<file path="src/rtl/hex_image_streamer.sv">
// hex_image_streamer
// Walks the program-image RAM from address 0 and hands the low byte of each
// word to the UART transmitter, one byte per UART transaction. The walk ends
// on the end-of-image marker word, on the last RAM address, or when the UART
// fails to acknowledge a start pulse.
//
// Ports:
//   CLK_UART_i    system/UART clock, rising edge
//   RST_i         synchronous active-high reset
//   start_i       start request (rising edge detected internally)
//   mem_addr_o    RAM read address
//   mem_q_i       RAM read data, valid one cycle after the address is sampled
//   uart_start_o  one-cycle start pulse to UART TX
//   uart_data_o   byte to transmit
//   uart_busy_i   UART TX busy
//   busy_o        streamer active
//   done_o        image finished (held until next accepted start or reset)
//   overrun_o     last address reached without an end marker
//   timeout_o     UART never acknowledged a start pulse
//   byte_count_o  bytes sent since the last accepted start
//
// Build option: define HEX_STREAM_CHECKSUM_EN to append a two's-complement
// checksum byte after the last image byte (end-marker exit only).
//
// state     | meaning
// ----------+-----------------------------------------------------------
// IDLE      | waiting for a start edge
// READ      | address presented to the RAM
// EVAL      | RAM word valid; end marker check, byte latched
// WAIT_FREE | waiting for the UART to become free
// SEND      | start pulse issued, ack timer loaded
// WAIT_ACK  | waiting for the UART to raise busy
// WAIT_DONE | frame in flight; advance address when busy falls
// DONE      | image finished; a start edge restarts from address 0

module hex_image_streamer #(
  parameter int                ADDR_W      = 10,
  parameter int                DATA_W      = 10,
  parameter int                DEPTH       = 1000,
  parameter logic [DATA_W-1:0] END_MARK    = 10'h1FF,
  parameter int                ACK_TIMEOUT = 15
) (
  input  logic              CLK_UART_i,
  input  logic              RST_i,
  input  logic              start_i,
  output logic [ADDR_W-1:0] mem_addr_o,
  input  logic [DATA_W-1:0] mem_q_i,
  output logic              uart_start_o,
  output logic [7:0]        uart_data_o,
  input  logic              uart_busy_i,
  output logic              busy_o,
  output logic              done_o,
  output logic              overrun_o,
  output logic              timeout_o,
  output logic [ADDR_W:0]   byte_count_o
);

  localparam int                ACK_W     = $clog2(ACK_TIMEOUT + 1);
  localparam logic [ADDR_W-1:0] LAST_ADDR = ADDR_W'(DEPTH - 1);
  localparam logic [ADDR_W-1:0] ADDR_ONE  = ADDR_W'(1);
  localparam logic [ADDR_W:0]   CNT_ONE   = (ADDR_W + 1)'(1);
  localparam logic [ACK_W-1:0]  ACK_LOAD  = ACK_W'(ACK_TIMEOUT - 1);
  localparam logic [ACK_W-1:0]  ACK_ONE   = ACK_W'(1);

  typedef enum logic [2:0] {
    IDLE,
    READ,
    EVAL,
    WAIT_FREE,
    SEND,
    WAIT_ACK,
    WAIT_DONE,
    DONE
  } state_t;

  state_t           state;
  logic             start_q;
  logic             start_armed;
  logic             start_edge;
  logic [ACK_W-1:0] ack_cnt;

`ifdef HEX_STREAM_CHECKSUM_EN
  logic [7:0] sum;
  logic       cks_phase;
`endif

  // start_armed keeps a start_i that is already high when reset lifts from
  // counting as a fresh request; start_i must be seen low first.
  assign start_edge = start_i & ~start_q & start_armed;

  always_ff @(posedge CLK_UART_i) begin
    if (RST_i) begin
      state        <= IDLE;
      start_q      <= 1'b0;
      start_armed  <= ~start_i;
      ack_cnt      <= '0;
      mem_addr_o   <= '0;
      uart_start_o <= 1'b0;
      uart_data_o  <= '0;
      busy_o       <= 1'b0;
      done_o       <= 1'b0;
      overrun_o    <= 1'b0;
      timeout_o    <= 1'b0;
      byte_count_o <= '0;
`ifdef HEX_STREAM_CHECKSUM_EN
      sum          <= '0;
      cks_phase    <= 1'b0;
`endif
    end else begin
      start_q      <= start_i;
      uart_start_o <= 1'b0;
      if (!start_i) start_armed <= 1'b1;

      case (state)
        IDLE, DONE: begin
          if (start_edge) begin
            state        <= READ;
            mem_addr_o   <= '0;
            byte_count_o <= '0;
            done_o       <= 1'b0;
            overrun_o    <= 1'b0;
            timeout_o    <= 1'b0;
            busy_o       <= 1'b1;
`ifdef HEX_STREAM_CHECKSUM_EN
            sum          <= '0;
            cks_phase    <= 1'b0;
`endif
          end
        end

        READ: state <= EVAL;

        EVAL: begin
          if (mem_q_i == END_MARK) begin
`ifdef HEX_STREAM_CHECKSUM_EN
            // Checksum byte makes the sum of all sent bytes zero mod 256.
            uart_data_o <= ~sum + 8'd1;
            cks_phase   <= 1'b1;
            state       <= WAIT_FREE;
`else
            state       <= DONE;
            done_o      <= 1'b1;
            busy_o      <= 1'b0;
`endif
          end else begin
            uart_data_o <= mem_q_i[7:0];
            state       <= WAIT_FREE;
          end
        end

        WAIT_FREE: begin
          if (!uart_busy_i) begin
            state        <= SEND;
            uart_start_o <= 1'b1;
          end
        end

        SEND: begin
          ack_cnt <= ACK_LOAD;
          state   <= WAIT_ACK;
`ifdef HEX_STREAM_CHECKSUM_EN
          sum     <= sum + uart_data_o;
`endif
        end

        // Busy wins over the timer: an ack in the last allowed cycle counts.
        WAIT_ACK: begin
          if (uart_busy_i) begin
            state <= WAIT_DONE;
          end else if (ack_cnt == '0) begin
            timeout_o <= 1'b1;
            done_o    <= 1'b1;
            busy_o    <= 1'b0;
            state     <= DONE;
          end else begin
            ack_cnt <= ack_cnt - ACK_ONE;
          end
        end

        WAIT_DONE: begin
          if (!uart_busy_i) begin
            byte_count_o <= byte_count_o + CNT_ONE;
`ifdef HEX_STREAM_CHECKSUM_EN
            if (cks_phase) begin
              done_o <= 1'b1;
              busy_o <= 1'b0;
              state  <= DONE;
            end else
`endif
            if (mem_addr_o == LAST_ADDR) begin
              overrun_o <= 1'b1;
              done_o    <= 1'b1;
              busy_o    <= 1'b0;
              state     <= DONE;
            end else begin
              mem_addr_o <= mem_addr_o + ADDR_ONE;
              state      <= READ;
            end
          end
        end

        default: state <= IDLE;
      endcase
    end
  end

endmodule

</file>
<file path="config.mk">
export PLATFORM = ihp-sg13g2
export DESIGN_NAME = hex_image_streamer
export DESIGN_NICKNAME = d
export VERILOG_FILES = /design/src/rtl/hex_image_streamer.sv
export SDC_FILE = /design/constraint.sdc
export NUM_CORES = 1
export LEC_CHECK = 0
export ABC_AREA = 0
export ABC_CLOCK_PERIOD_IN_PS = 1400
export BUFFER_PORTS_ARGS = -buffer_cell sg13g2_buf_2
export CAP_MARGIN = 30
export CORE_MARGIN = 20
export CORE_UTILIZATION = 56
export DETAILED_ROUTE_END_ITERATION = 12
export PLACE_DENSITY = 0.85
export SYNTH_ARGS = -nofsm -noshare
export SYNTH_HDL_FRONTEND = slang
export SYNTH_SLANG_ARGS = --single-unit
</file>
<file path="constraint.sdc">
create_clock -name CLK_UART_i -period 1.4 [get_ports CLK_UART_i]
set_clock_uncertainty 0.05 [all_clocks]
set_input_delay 0.07 -clock CLK_UART_i [delete_from_list [all_inputs] [get_ports CLK_UART_i]]
set_output_delay 0.07 -clock CLK_UART_i [all_outputs]
set_load 0.01 [all_outputs]
</file>
==> flow_summary.yaml, run 1 <==
clock_tree:
  cts_buffer_depth: 2
  cts-root-buf: "buf_4"
  clock_latency_ns: 0.23
  htreeDepth: 3
  tritoncts: "built"
  cts_sinks: 43
  cts_buffers: 9
  clk_pin_slew_ns: 0.05
floorplan:
  die_h_um: 127.5
  nWellTaps: 0
  initial_core_util: 0.5907
  pin_count: 48
  die_area_mm2: 0.01627
  row_count: 22
  core_area_mm2: 0.007265
  fp.dieW_um: 127.5
pwr:
  ir_drop_mv: 4.870
  powerDensity_mw_per_mm2: 596.4
  p_total_w: 0.003218
  p_leak_nw: 142.1
critical_path:
  cp_slowest_cell: "nor3_1"
  crit_required_ns: 1.45
  ff2ff_path_depth: 7
  worst-path-buf-inv: 2
  end_kind: "flip-flop"
  worst_path_dominant_cell_family: "simple AND/OR/NAND/NOR gates"
  criticalPathCategory: "reg2reg"
  critical_path_arrival_ns: 1.40
  startpoint_type: "flip-flop"
  path_max_fanout: 8
  cp.depth: 7
  critPathMaxStageDelay_ns: 0.25
  path_cells: "buf_2, buf_1, nand2b_1, nor3_1, or3_1, a22oi_1, a21oi_1"
detailed_routing:
  drc_errors: 0
  drt_iter0_drc: 175
  wl_per_cell_um: 21.72
  drt_wl_total_um: 8603
  wl_metal3_um: 3452
  ant_nets: 0
  drtPass1Iterations: 4
  via_count: 2294
  metal2Wirelength_um: 4689
  post_drt_via_cell_ratio: 5.793
  wl_metal4_um: 461
synthesis:
  synth-seq-cells: 43
  yosysWarnings: 1
  synth-main-ff-cell: "dfrbpq_1"
  syn_area_per_cell_um2: 15.78
  seq_area_frac_synth: 0.4909
  netlist_area_mm2: 0.004291
  synth_cells: 272
  ys_types: 32
final_layout:
  drive_gt1_frac: 0.1793
  diodes: 0
  nNetsFinal: 407
  area_delta_synth_final_pct: 25.75
place:
  port_buffers: 47
  dp_hpwl_um: 6586
  routabilityCongestion: 0.5000
timing:
  worst_pin_slew_ns: 0.2628
  holdWs_ns: 0.02589
  setup_viol_count_final: 0
  relSlewSlack: 0.8952
  fmax_ghz: 0.7383
  drv_fanout: 0
  final-hold-violation-count: 0
  finalCriticalPeriod_ns: 1.354
  slew_violations: 0
  period_share: 0.9675
grt:
  grt_pass1_vias: 2187
  grt_max_degree: 9
  grt_pass1_wl_um: 13310
  grt_usage: 0.07296
  antenna_found_initial: 0
  gr-total-overflow: 0
hold_path:
  min_path_cells: 3
  hp-class: "in2reg"
run_status:
  status: "complete, no violations"
job:
  max_cap_violations: 0
final timing paths:
kind / startpoint / endpoint / slack, ns
worst max-delay path: state[2] / state[1] / 0.05
worst min-delay path: mem_q_i[2] / uart_data_o[2] / 0.03
worst max register to register: state[2] / state[1] / 0.05
worst min register to register: overrun_o / overrun_o / 0.25
layout make-up:
| class | instances | area [µm²] |
|---|---|---|
| flip-flops and latches | 43 | 2108 |
| inverters | 18 | 97.98 |
| repair buffers | 82 | 763.9 |
| fillers | 336 | 1869 |
| multi-input cells | 196 | 1956 |
| tie cells | 43 | 312.1 |
| clock buffers | 9 | 130.6 |
| clock inverters | 5 | 27.22 |
synth_stat cells, drive strengths merged (3+ instances only):
master   n  share of area
dfrbpq  43           0.49
nor2    28          0.047
a21oi   25          0.054
inv     18          0.023
nand2   17          0.030
nand2b  16          0.034
buf     14          0.036
nor3    14          0.031
nand3   13          0.027
o21ai   13          0.027
nor4     9          0.023
xnor2    9          0.030
a21o     8          0.024
and2     8          0.017
nand4    5          0.013
nor2b    5          0.011
a221oi   4          0.014
and4     4          0.014
nand3b   4          0.012
a22oi    3         0.0076
and3     3         0.0089
or3      3         0.0089
or4      3          0.010
cells in the final DEF (no fill, tap or decap), types with 4 or more instances in the layout:
master | Yosys | final
a21o_1 | 8 | 8
a21oi_1 | 24 | 24
a221oi_1 | 4 | 4
and2_1 | 8 | 8
and4_1 | 4 | 4
buf_1 | 3 | 20
buf_2 | 8 | 54
buf_4 | 1 | 10
dfrbpq_1 | 43 | 42
dlygate4sd3_1 | 0 | 7
inv_1 | 18 | 23
nand2_1 | 16 | 16
nand2b_1 | 16 | 16
nand3_1 | 13 | 13
nand3b_1 | 4 | 4
nand4_1 | 5 | 5
nor2_1 | 28 | 28
nor2b_1 | 5 | 5
nor3_1 | 13 | 13
nor4_1 | 9 | 6
o21ai_1 | 13 | 13
tiehi | 1 | 43
xnor2_1 | 9 | 9
registers in the layout (all words and copies together), names as in the netlist:
register	count
ack_cnt	4
busy_o	1
byte_count_o	11
done_o	1
mem_addr_o	10
overrun_o	1
start_armed	1
start_q	1
state	3
timeout_o	1
uart_data_o	8
uart_start_o	1
metrics by stage:
stage | util | setup slack [ns] | instance area [µm²] | setup TNS [ns] | cells
after floorplan | - | 0.2033 | 4596 | 0 | 314
after global placement | 0.6961 | 0.06721 | 5057 | 0 | 373
after detailed placement | 0.6961 | 0.01394 | 5057 | 0 | 373
after CTS | 0.7350 | 0.0001185 | 5340 | 0 | 394
after global routing | 0.7428 | -0.03380 | 5396 | -0.03380 | 396
final | 0.7428 | 0.04556 | 5396 | 0 | 396
logic make-up after synthesis:
kind of cell / after synthesis / share of synthesized area
simple gates: 133 / 0.2880
compound gates: 53 / 0.1264
buf+inv: 32 / 0.05920
other cells: 1 / 0.001691
flops: 43 / 0.4909
xor+xnor: 10 / 0.03383
per-layer routing:
metal,vias up,part of all wire,GRT usage
Metal5,-,0,0
Metal4,0,0.054,0.002347
Metal3,91,0.40,0.1057
Metal2,1025,0.55,0.1954
Metal1,1178,-,-
report_power, final:
part | switching, W | internal [W]
registers | 0.0000459 | 0.00181
clock network | 0.000288 | 0.000247
logic | 0.000499 | 0.000329
total | 0.000833 | 0.00238
tightest hold or removal path, cell delays in order:
cell and delay (ns):
buf_2 0.06, nor3_1 0.04, nor3_1 0.06
timing repair:
| item | in CTS | in global routing |
|---|---|---|
| hold endpoints to repair | 8 | 0 |
| hold buffers | 7 | 0 |
| pin swaps | 0 | 2 |
| gates resized for setup | 1 | 11 |
| setup buffers | 0 | 2 |
| cloned | 0 | 0 |
| setup endpoints to repair | 1 | 28 |
No activity file was read; power rests on OpenSTA's default activity.
==> run 2: changes to the inputs <==
SETUP_SLACK_MARGIN = 0.15   (was default)
==> flow_summary.yaml, run 2 (synthesis gave the netlist of run 1 again) <==
run_status:
  status: "complete, no violations"
floorplan:
  pin_count: 48
  initial_core_util: 0.5907
  nWellTaps: 0
  die_h_um: 127.5
  die_area_mm2: 0.01627
  core_area_mm2: 0.007265
  fp.dieW_um: 127.5
  row_count: 22
pwr:
  ir_drop_mv: 8.717
  powerDensity_mw_per_mm2: 589.0
  power_switching_w: 0.0008597
  p_leak_nw: 135.6
  p_sw_frac: 0.2601
  internal_power_w: 0.002445
  p_clk_frac: 0.162
  p_seq_frac: 0.563
  comb_power_share: 0.275
timing:
  fmax_ghz: 0.8168
  period_share: 0.8744
  rsz0062_at_grt: "yes"
  slew_violations: 0
  setup_viol_count_final: 0
  worst_pin_slew_ns: 0.3117
  final-hold-violation-count: 0
  finalCriticalPeriod_ns: 1.224
  tns_ns: 0
  drv_fanout: 0
  relSlewSlack: 0.8757
final_layout:
  final_common_cell: "buf_2"
  area_delta_synth_final_pct: 30.78
  top_register: "byte_count_o"
  nNetsFinal: 422
  drive_gt1_frac: 0.2165
  largestRegisters: "byte_count_o x11, mem_addr_o x10, uart_data_o x8"
  largest_register_ffs: 11
  fillers: 305
  diodes: 0
  utilization: 0.7725
  layout_common_cells: "buf_2, tiehi, dfrbpq_1, buf_1, nor2_1"
grt:
  gr-total-overflow: 0
  grt_max_degree: 9
  grt_pass1_wl_um: 13330
  antenna_found_initial: 0
  grt_pass1_vias: 2184
  grt_usage: 0.07290
critical_path:
  critical_path_arrival_ns: 1.28
  cp_slowest_cell: "dfrbpq_2"
  rr_startpoint: "state[1]"
  crit_required_ns: 1.46
  r2r_end: "mem_addr_o[7]"
  ff2ff_path_depth: 7
  path_cells: "buf_8, nor2b_1, nand2_2, buf_1, nor3_1, nand3_1, a21oi_1"
  cp-startpoint: "state[1]"
  startpoint_type: "flip-flop"
  end_kind: "flip-flop"
  path_max_fanout: 7
  crit_path_end: "mem_addr_o[7]"
  critPathMaxStageDelay_ns: 0.23
  criticalPathCategory: "reg2reg"
  reg2reg_setup_slack_ns: 0.18
clock_tree:
  clock_latency_ns: 0.23
  cts_sinks: 43
  htreeDepth: 3
  cts_buffer_depth: 2
  tritoncts: "built"
  clk_pin_slew_ns: 0.05
  cts_buffers: 9
  cts-root-buf: "buf_4"
hold_path:
  hp-class: "in2reg"
detailed_routing:
  drc_errors: 0
  ant_nets: 0
  top_layer: "Metal4"
  wl_metal4_um: 450
  drt_wl_total_um: 8926
  metal2Wirelength_um: 4974
  via_count: 2323
  post_drt_via_cell_ratio: 5.652
  drt_iter0_drc: 170
  wl_per_cell_um: 21.72
  wl_metal3_um: 3501
  drtPass1Iterations: 4
job:
  max_cap_violations: 0
place:
  dp_hpwl_um: 6586
  port_buffers: 47
  routabilityCongestion: 0.5000
[run 2: cell count changes in the layout (fill, tap and decap cells not counted), sizes merged]
cell  change
buf      +15
[run 2: worst max-delay path: cells and delay by family, from the launching register on]
family	cells	cell delay, ns
simple gates	4	0.54
flops	1	0.23
buf+inv	2	0.20
compound gates	1	0.09
[run 2: how the worst min path moves through the flow]
stage | to | cells past startpoint | from
4_1_cts | uart_data_o[2] | 3 | mem_q_i[2]
3_3_place_gp | start_armed | 2 | start_i
5_1_grt | uart_data_o[2] | 3 | mem_q_i[2]
3_5_place_dp | start_armed | 2 | start_i
2_1_floorplan | start_armed | 1 | start_i
6_report | uart_data_o[2] | 3 | mem_q_i[2]
[run 2: area by class of cell]
cell class / instances / area, µm² / share of cell area
repair buffers: 97 / 918.1 / 0.1636
clock buffers: 9 / 130.6 / 0.02328
tie cells: 43 / 312.1 / 0.05561
clock inverters: 5 / 27.22 / 0.004850
flip-flops and latches: 43 / 2121 / 0.3779
inverters: 18 / 97.98 / 0.01746
multi-input cells: 196 / 2005 / 0.3573
[run 2: repair_timing]
action,in CTS,in global routing
hold buffers,7,0
setup buffers,2,15
hold endpoints to repair,8,0
setup endpoints to repair,27,28
pin swaps,3,15
resized for setup,15,19
[run 2: per-stage QoR]
| stage | std cells | setup WS (ns) | instance area (µm²) | hold slack, ns | total power (W) |
|---|---|---|---|---|---|
| after floorplan | 314 | 0.2033 | 4596 | 0.08536 | 0.002401 |
| after global placement | 373 | 0.06721 | 5057 | 0.1714 | 0.002606 |
| after detailed placement | 373 | 0.01394 | 5057 | 0.1766 | 0.002631 |
| after CTS | 396 | 0.1517 | 5407 | 0.01700 | 0.003222 |
| after global routing | 411 | 0.1046 | 5612 | 0.004567 | 0.003446 |
| final | 411 | 0.1758 | 5612 | 0.02552 | 0.003305 |
[run 2: power by group through the flow]
| stage | Combinational [W] | Clock (W) | Sequential (W) |
|---|---|---|---|
| floorplan | 0.000517 | 0 | 0.00188 |
| global placement | 0.000735 | 0 | 0.00187 |
| detailed placement | 0.000756 | 0 | 0.00187 |
| CTS | 0.000817 | 0.000549 | 0.00186 |
| global route | 0.000981 | 0.000596 | 0.00187 |
| finish | 0.000909 | 0.000536 | 0.00186 |
[run 2: per-layer routing]
metal	up-vias	GRT usage
Metal3	93	0.1046
Metal4	0	0.002347
Metal2	1023	0.1965
Metal5	-	0
Metal1	1207	-
==> run 3: changes to the inputs <==
--- a/config.mk
+++ b/config.mk
@@ -14,2 +14,3 @@
 export DETAILED_ROUTE_END_ITERATION = 12
+export MAX_ROUTING_LAYER = Metal4
 export PLACE_DENSITY = 0.85
==> constraint.sdc (replaced) <==
create_clock -name CLK_UART_i -period 1.4 [get_ports CLK_UART_i]
set_clock_uncertainty 0.05 [all_clocks]
set_input_delay 0.28 -clock CLK_UART_i [delete_from_list [all_inputs] [get_ports CLK_UART_i]]
set_output_delay 0.28 -clock CLK_UART_i [all_outputs]
set_load 0.01 [all_outputs]
==> flow_summary.yaml, run 3 (synthesis gave the netlist of run 1 again) <==
timing:
  tns_ns: 0
  finalCriticalPeriod_ns: 1.297
  setup_viol_count_final: 0
  worst_pin_slew_ns: 0.2749
  drv_fanout: 0
  period_share: 0.9261
  slew_violations: 0
  rsz0062_at_grt: "yes"
  final-hold-violation-count: 0
  fmax_ghz: 0.7713
  relSlewSlack: 0.8904
  holdWs_ns: 0.1574
pwr:
  p_total_w: 0.003418
  p_leak_nw: 128.8
  ir_drop_mv: 6.755
  powerDensity_mw_per_mm2: 604.2
critical_path:
  ff2ff_path_depth: 6
  reg2reg_setup_slack_ns: 0.10
  rr_startpoint: "byte_count_o[2]"
  criticalPathCategory: "reg2reg"
  path_max_fanout: 5
  r2r_end: "byte_count_o[9]"
  crit_path_end: "byte_count_o[9]"
  path_cells: "and3_1, nand4_1, nor4_2, buf_1, xnor2_1, nor2_1"
  end_kind: "flip-flop"
  startpoint_type: "flip-flop"
  cp_slowest_cell: "nor4_2"
  crit_required_ns: 1.47
  cp-startpoint: "byte_count_o[2]"
  critical_path_arrival_ns: 1.36
  critPathMaxStageDelay_ns: 0.28
grt:
  grt_usage: 0.1027
  grt_max_degree: 9
  grt_pass1_wl_um: 13620
  gr-total-overflow: 0
  grt_pass1_vias: 2288
  antenna_found_initial: 0
final_layout:
  area_delta_synth_final_pct: 31.84
  drive_gt1_frac: 0.2616
  layout_common_cells: "buf_2, tiehi, dfrbpq_1, buf_1, nor2_1"
  instances_no_fill: 409
  final_common_cell: "buf_2"
  largestRegisters: "byte_count_o x11, mem_addr_o x10, uart_data_o x8"
  fillers: 328
  diodes: 0
  top_register: "byte_count_o"
  nNetsFinal: 420
  largest_register_ffs: 11
clock_tree:
  cts_buffer_depth: 2
  htreeDepth: 3
  cts_sinks: 43
  postCtsHoldBufs: 0
  cts-root-buf: "buf_4"
  cts_buffers: 9
  clock_latency_ns: 0.23
  tritoncts: "built"
  clk_pin_slew_ns: 0.05
floorplan:
  pin_count: 48
  nWellTaps: 0
  core_area_mm2: 0.007265
  die_area_mm2: 0.01627
  row_count: 22
  initial_core_util: 0.5907
  die_h_um: 127.5
  fp.dieW_um: 127.5
hold_path:
  hp-class: "in2reg"
  holdCritStartpoint: "start_i"
job:
  max_cap_violations: 0
detailed_routing:
  drt_wl_total_um: 8873
  drtPass1Iterations: 5
  drc_errors: 0
  ant_nets: 0
  wl_per_cell_um: 21.69
  drt_iter0_drc: 113
  post_drt_via_cell_ratio: 5.567
  via_count: 2277
run_status:
  status: "complete, no violations"
place:
  port_buffers: 47
  dp_hpwl_um: 6504
  dp.cells: 376
  routabilityCongestion: 0.6211
run 3: changes by cell type in the layout (fill, tap and decap cells not counted), sizes merged:
cell,before,now
buf,99,104
dlygate4sd3,7,0
run 3: layout make-up:
type,count,area [µm²],area share
Clock inverter,5,27.22,0.004811
Inverter,18,97.98,0.01732
Clock buffer,9,130.6,0.02309
Multi-Input combinational cell,196,2063,0.3647
Timing Repair Buffer,95,905.4,0.1600
Tie cell,43,312.1,0.05516
Sequential cell,43,2121,0.3749
run 3: layer usage:
| metal | wire (µm) | vias up | global-route usage |
|---|---|---|---|
| Metal5 | 0 | - | - |
| Metal4 | 269 | 0 | 0 |
| Metal3 | 3532 | 58 | 0.1091 |
| Metal2 | 5072 | 1016 | 0.1968 |
| Metal1 | - | 1203 | - |
run 3: worst min-delay path by stage:
stage                              to  slack (ns)  cells after the start
final                     start_armed        0.16                      2
after global routing      start_armed        0.14                      2
after CTS                 start_armed        0.15                      2
after detailed placement    overrun_o        0.23                      2
after global placement      overrun_o        0.23                      2
after floorplan           start_armed        0.23                      2
run 3: power by group:
group	total [W]	switching (W)	internal, W
Clock	0.000526	0.000279	0.000247
Sequential	0.00187	0.0000530	0.00181
Combinational	0.00103	0.000552	0.000474
run 3: critical path: cells and delay by family (launching register included):
kind / cells / cell delay [ns]
buffers and inverters: 1 / 0.13
flip-flops: 1 / 0.21
AND/OR/NAND/NOR: 4 / 0.70
XOR/XNOR: 1 / 0.09
run 3: metrics by stage:
stage	setup WS (ns)	cell area (µm²)	utilization
4_1_cts	0.1227	5360	0.7378
6_report	0.1035	5657	0.7787
3_5_place_dp	0.008762	5129	0.7060
2_1_floorplan	0.1807	4596	-
5_1_grt	0.05955	5657	0.7787
3_3_place_gp	0.07968	5129	0.7060
run 3: repair_timing:
item,CTS,global route
pin swaps,2,19
setup buffers,3,16
setup endpoints to repair,18,25
resized for setup,9,39
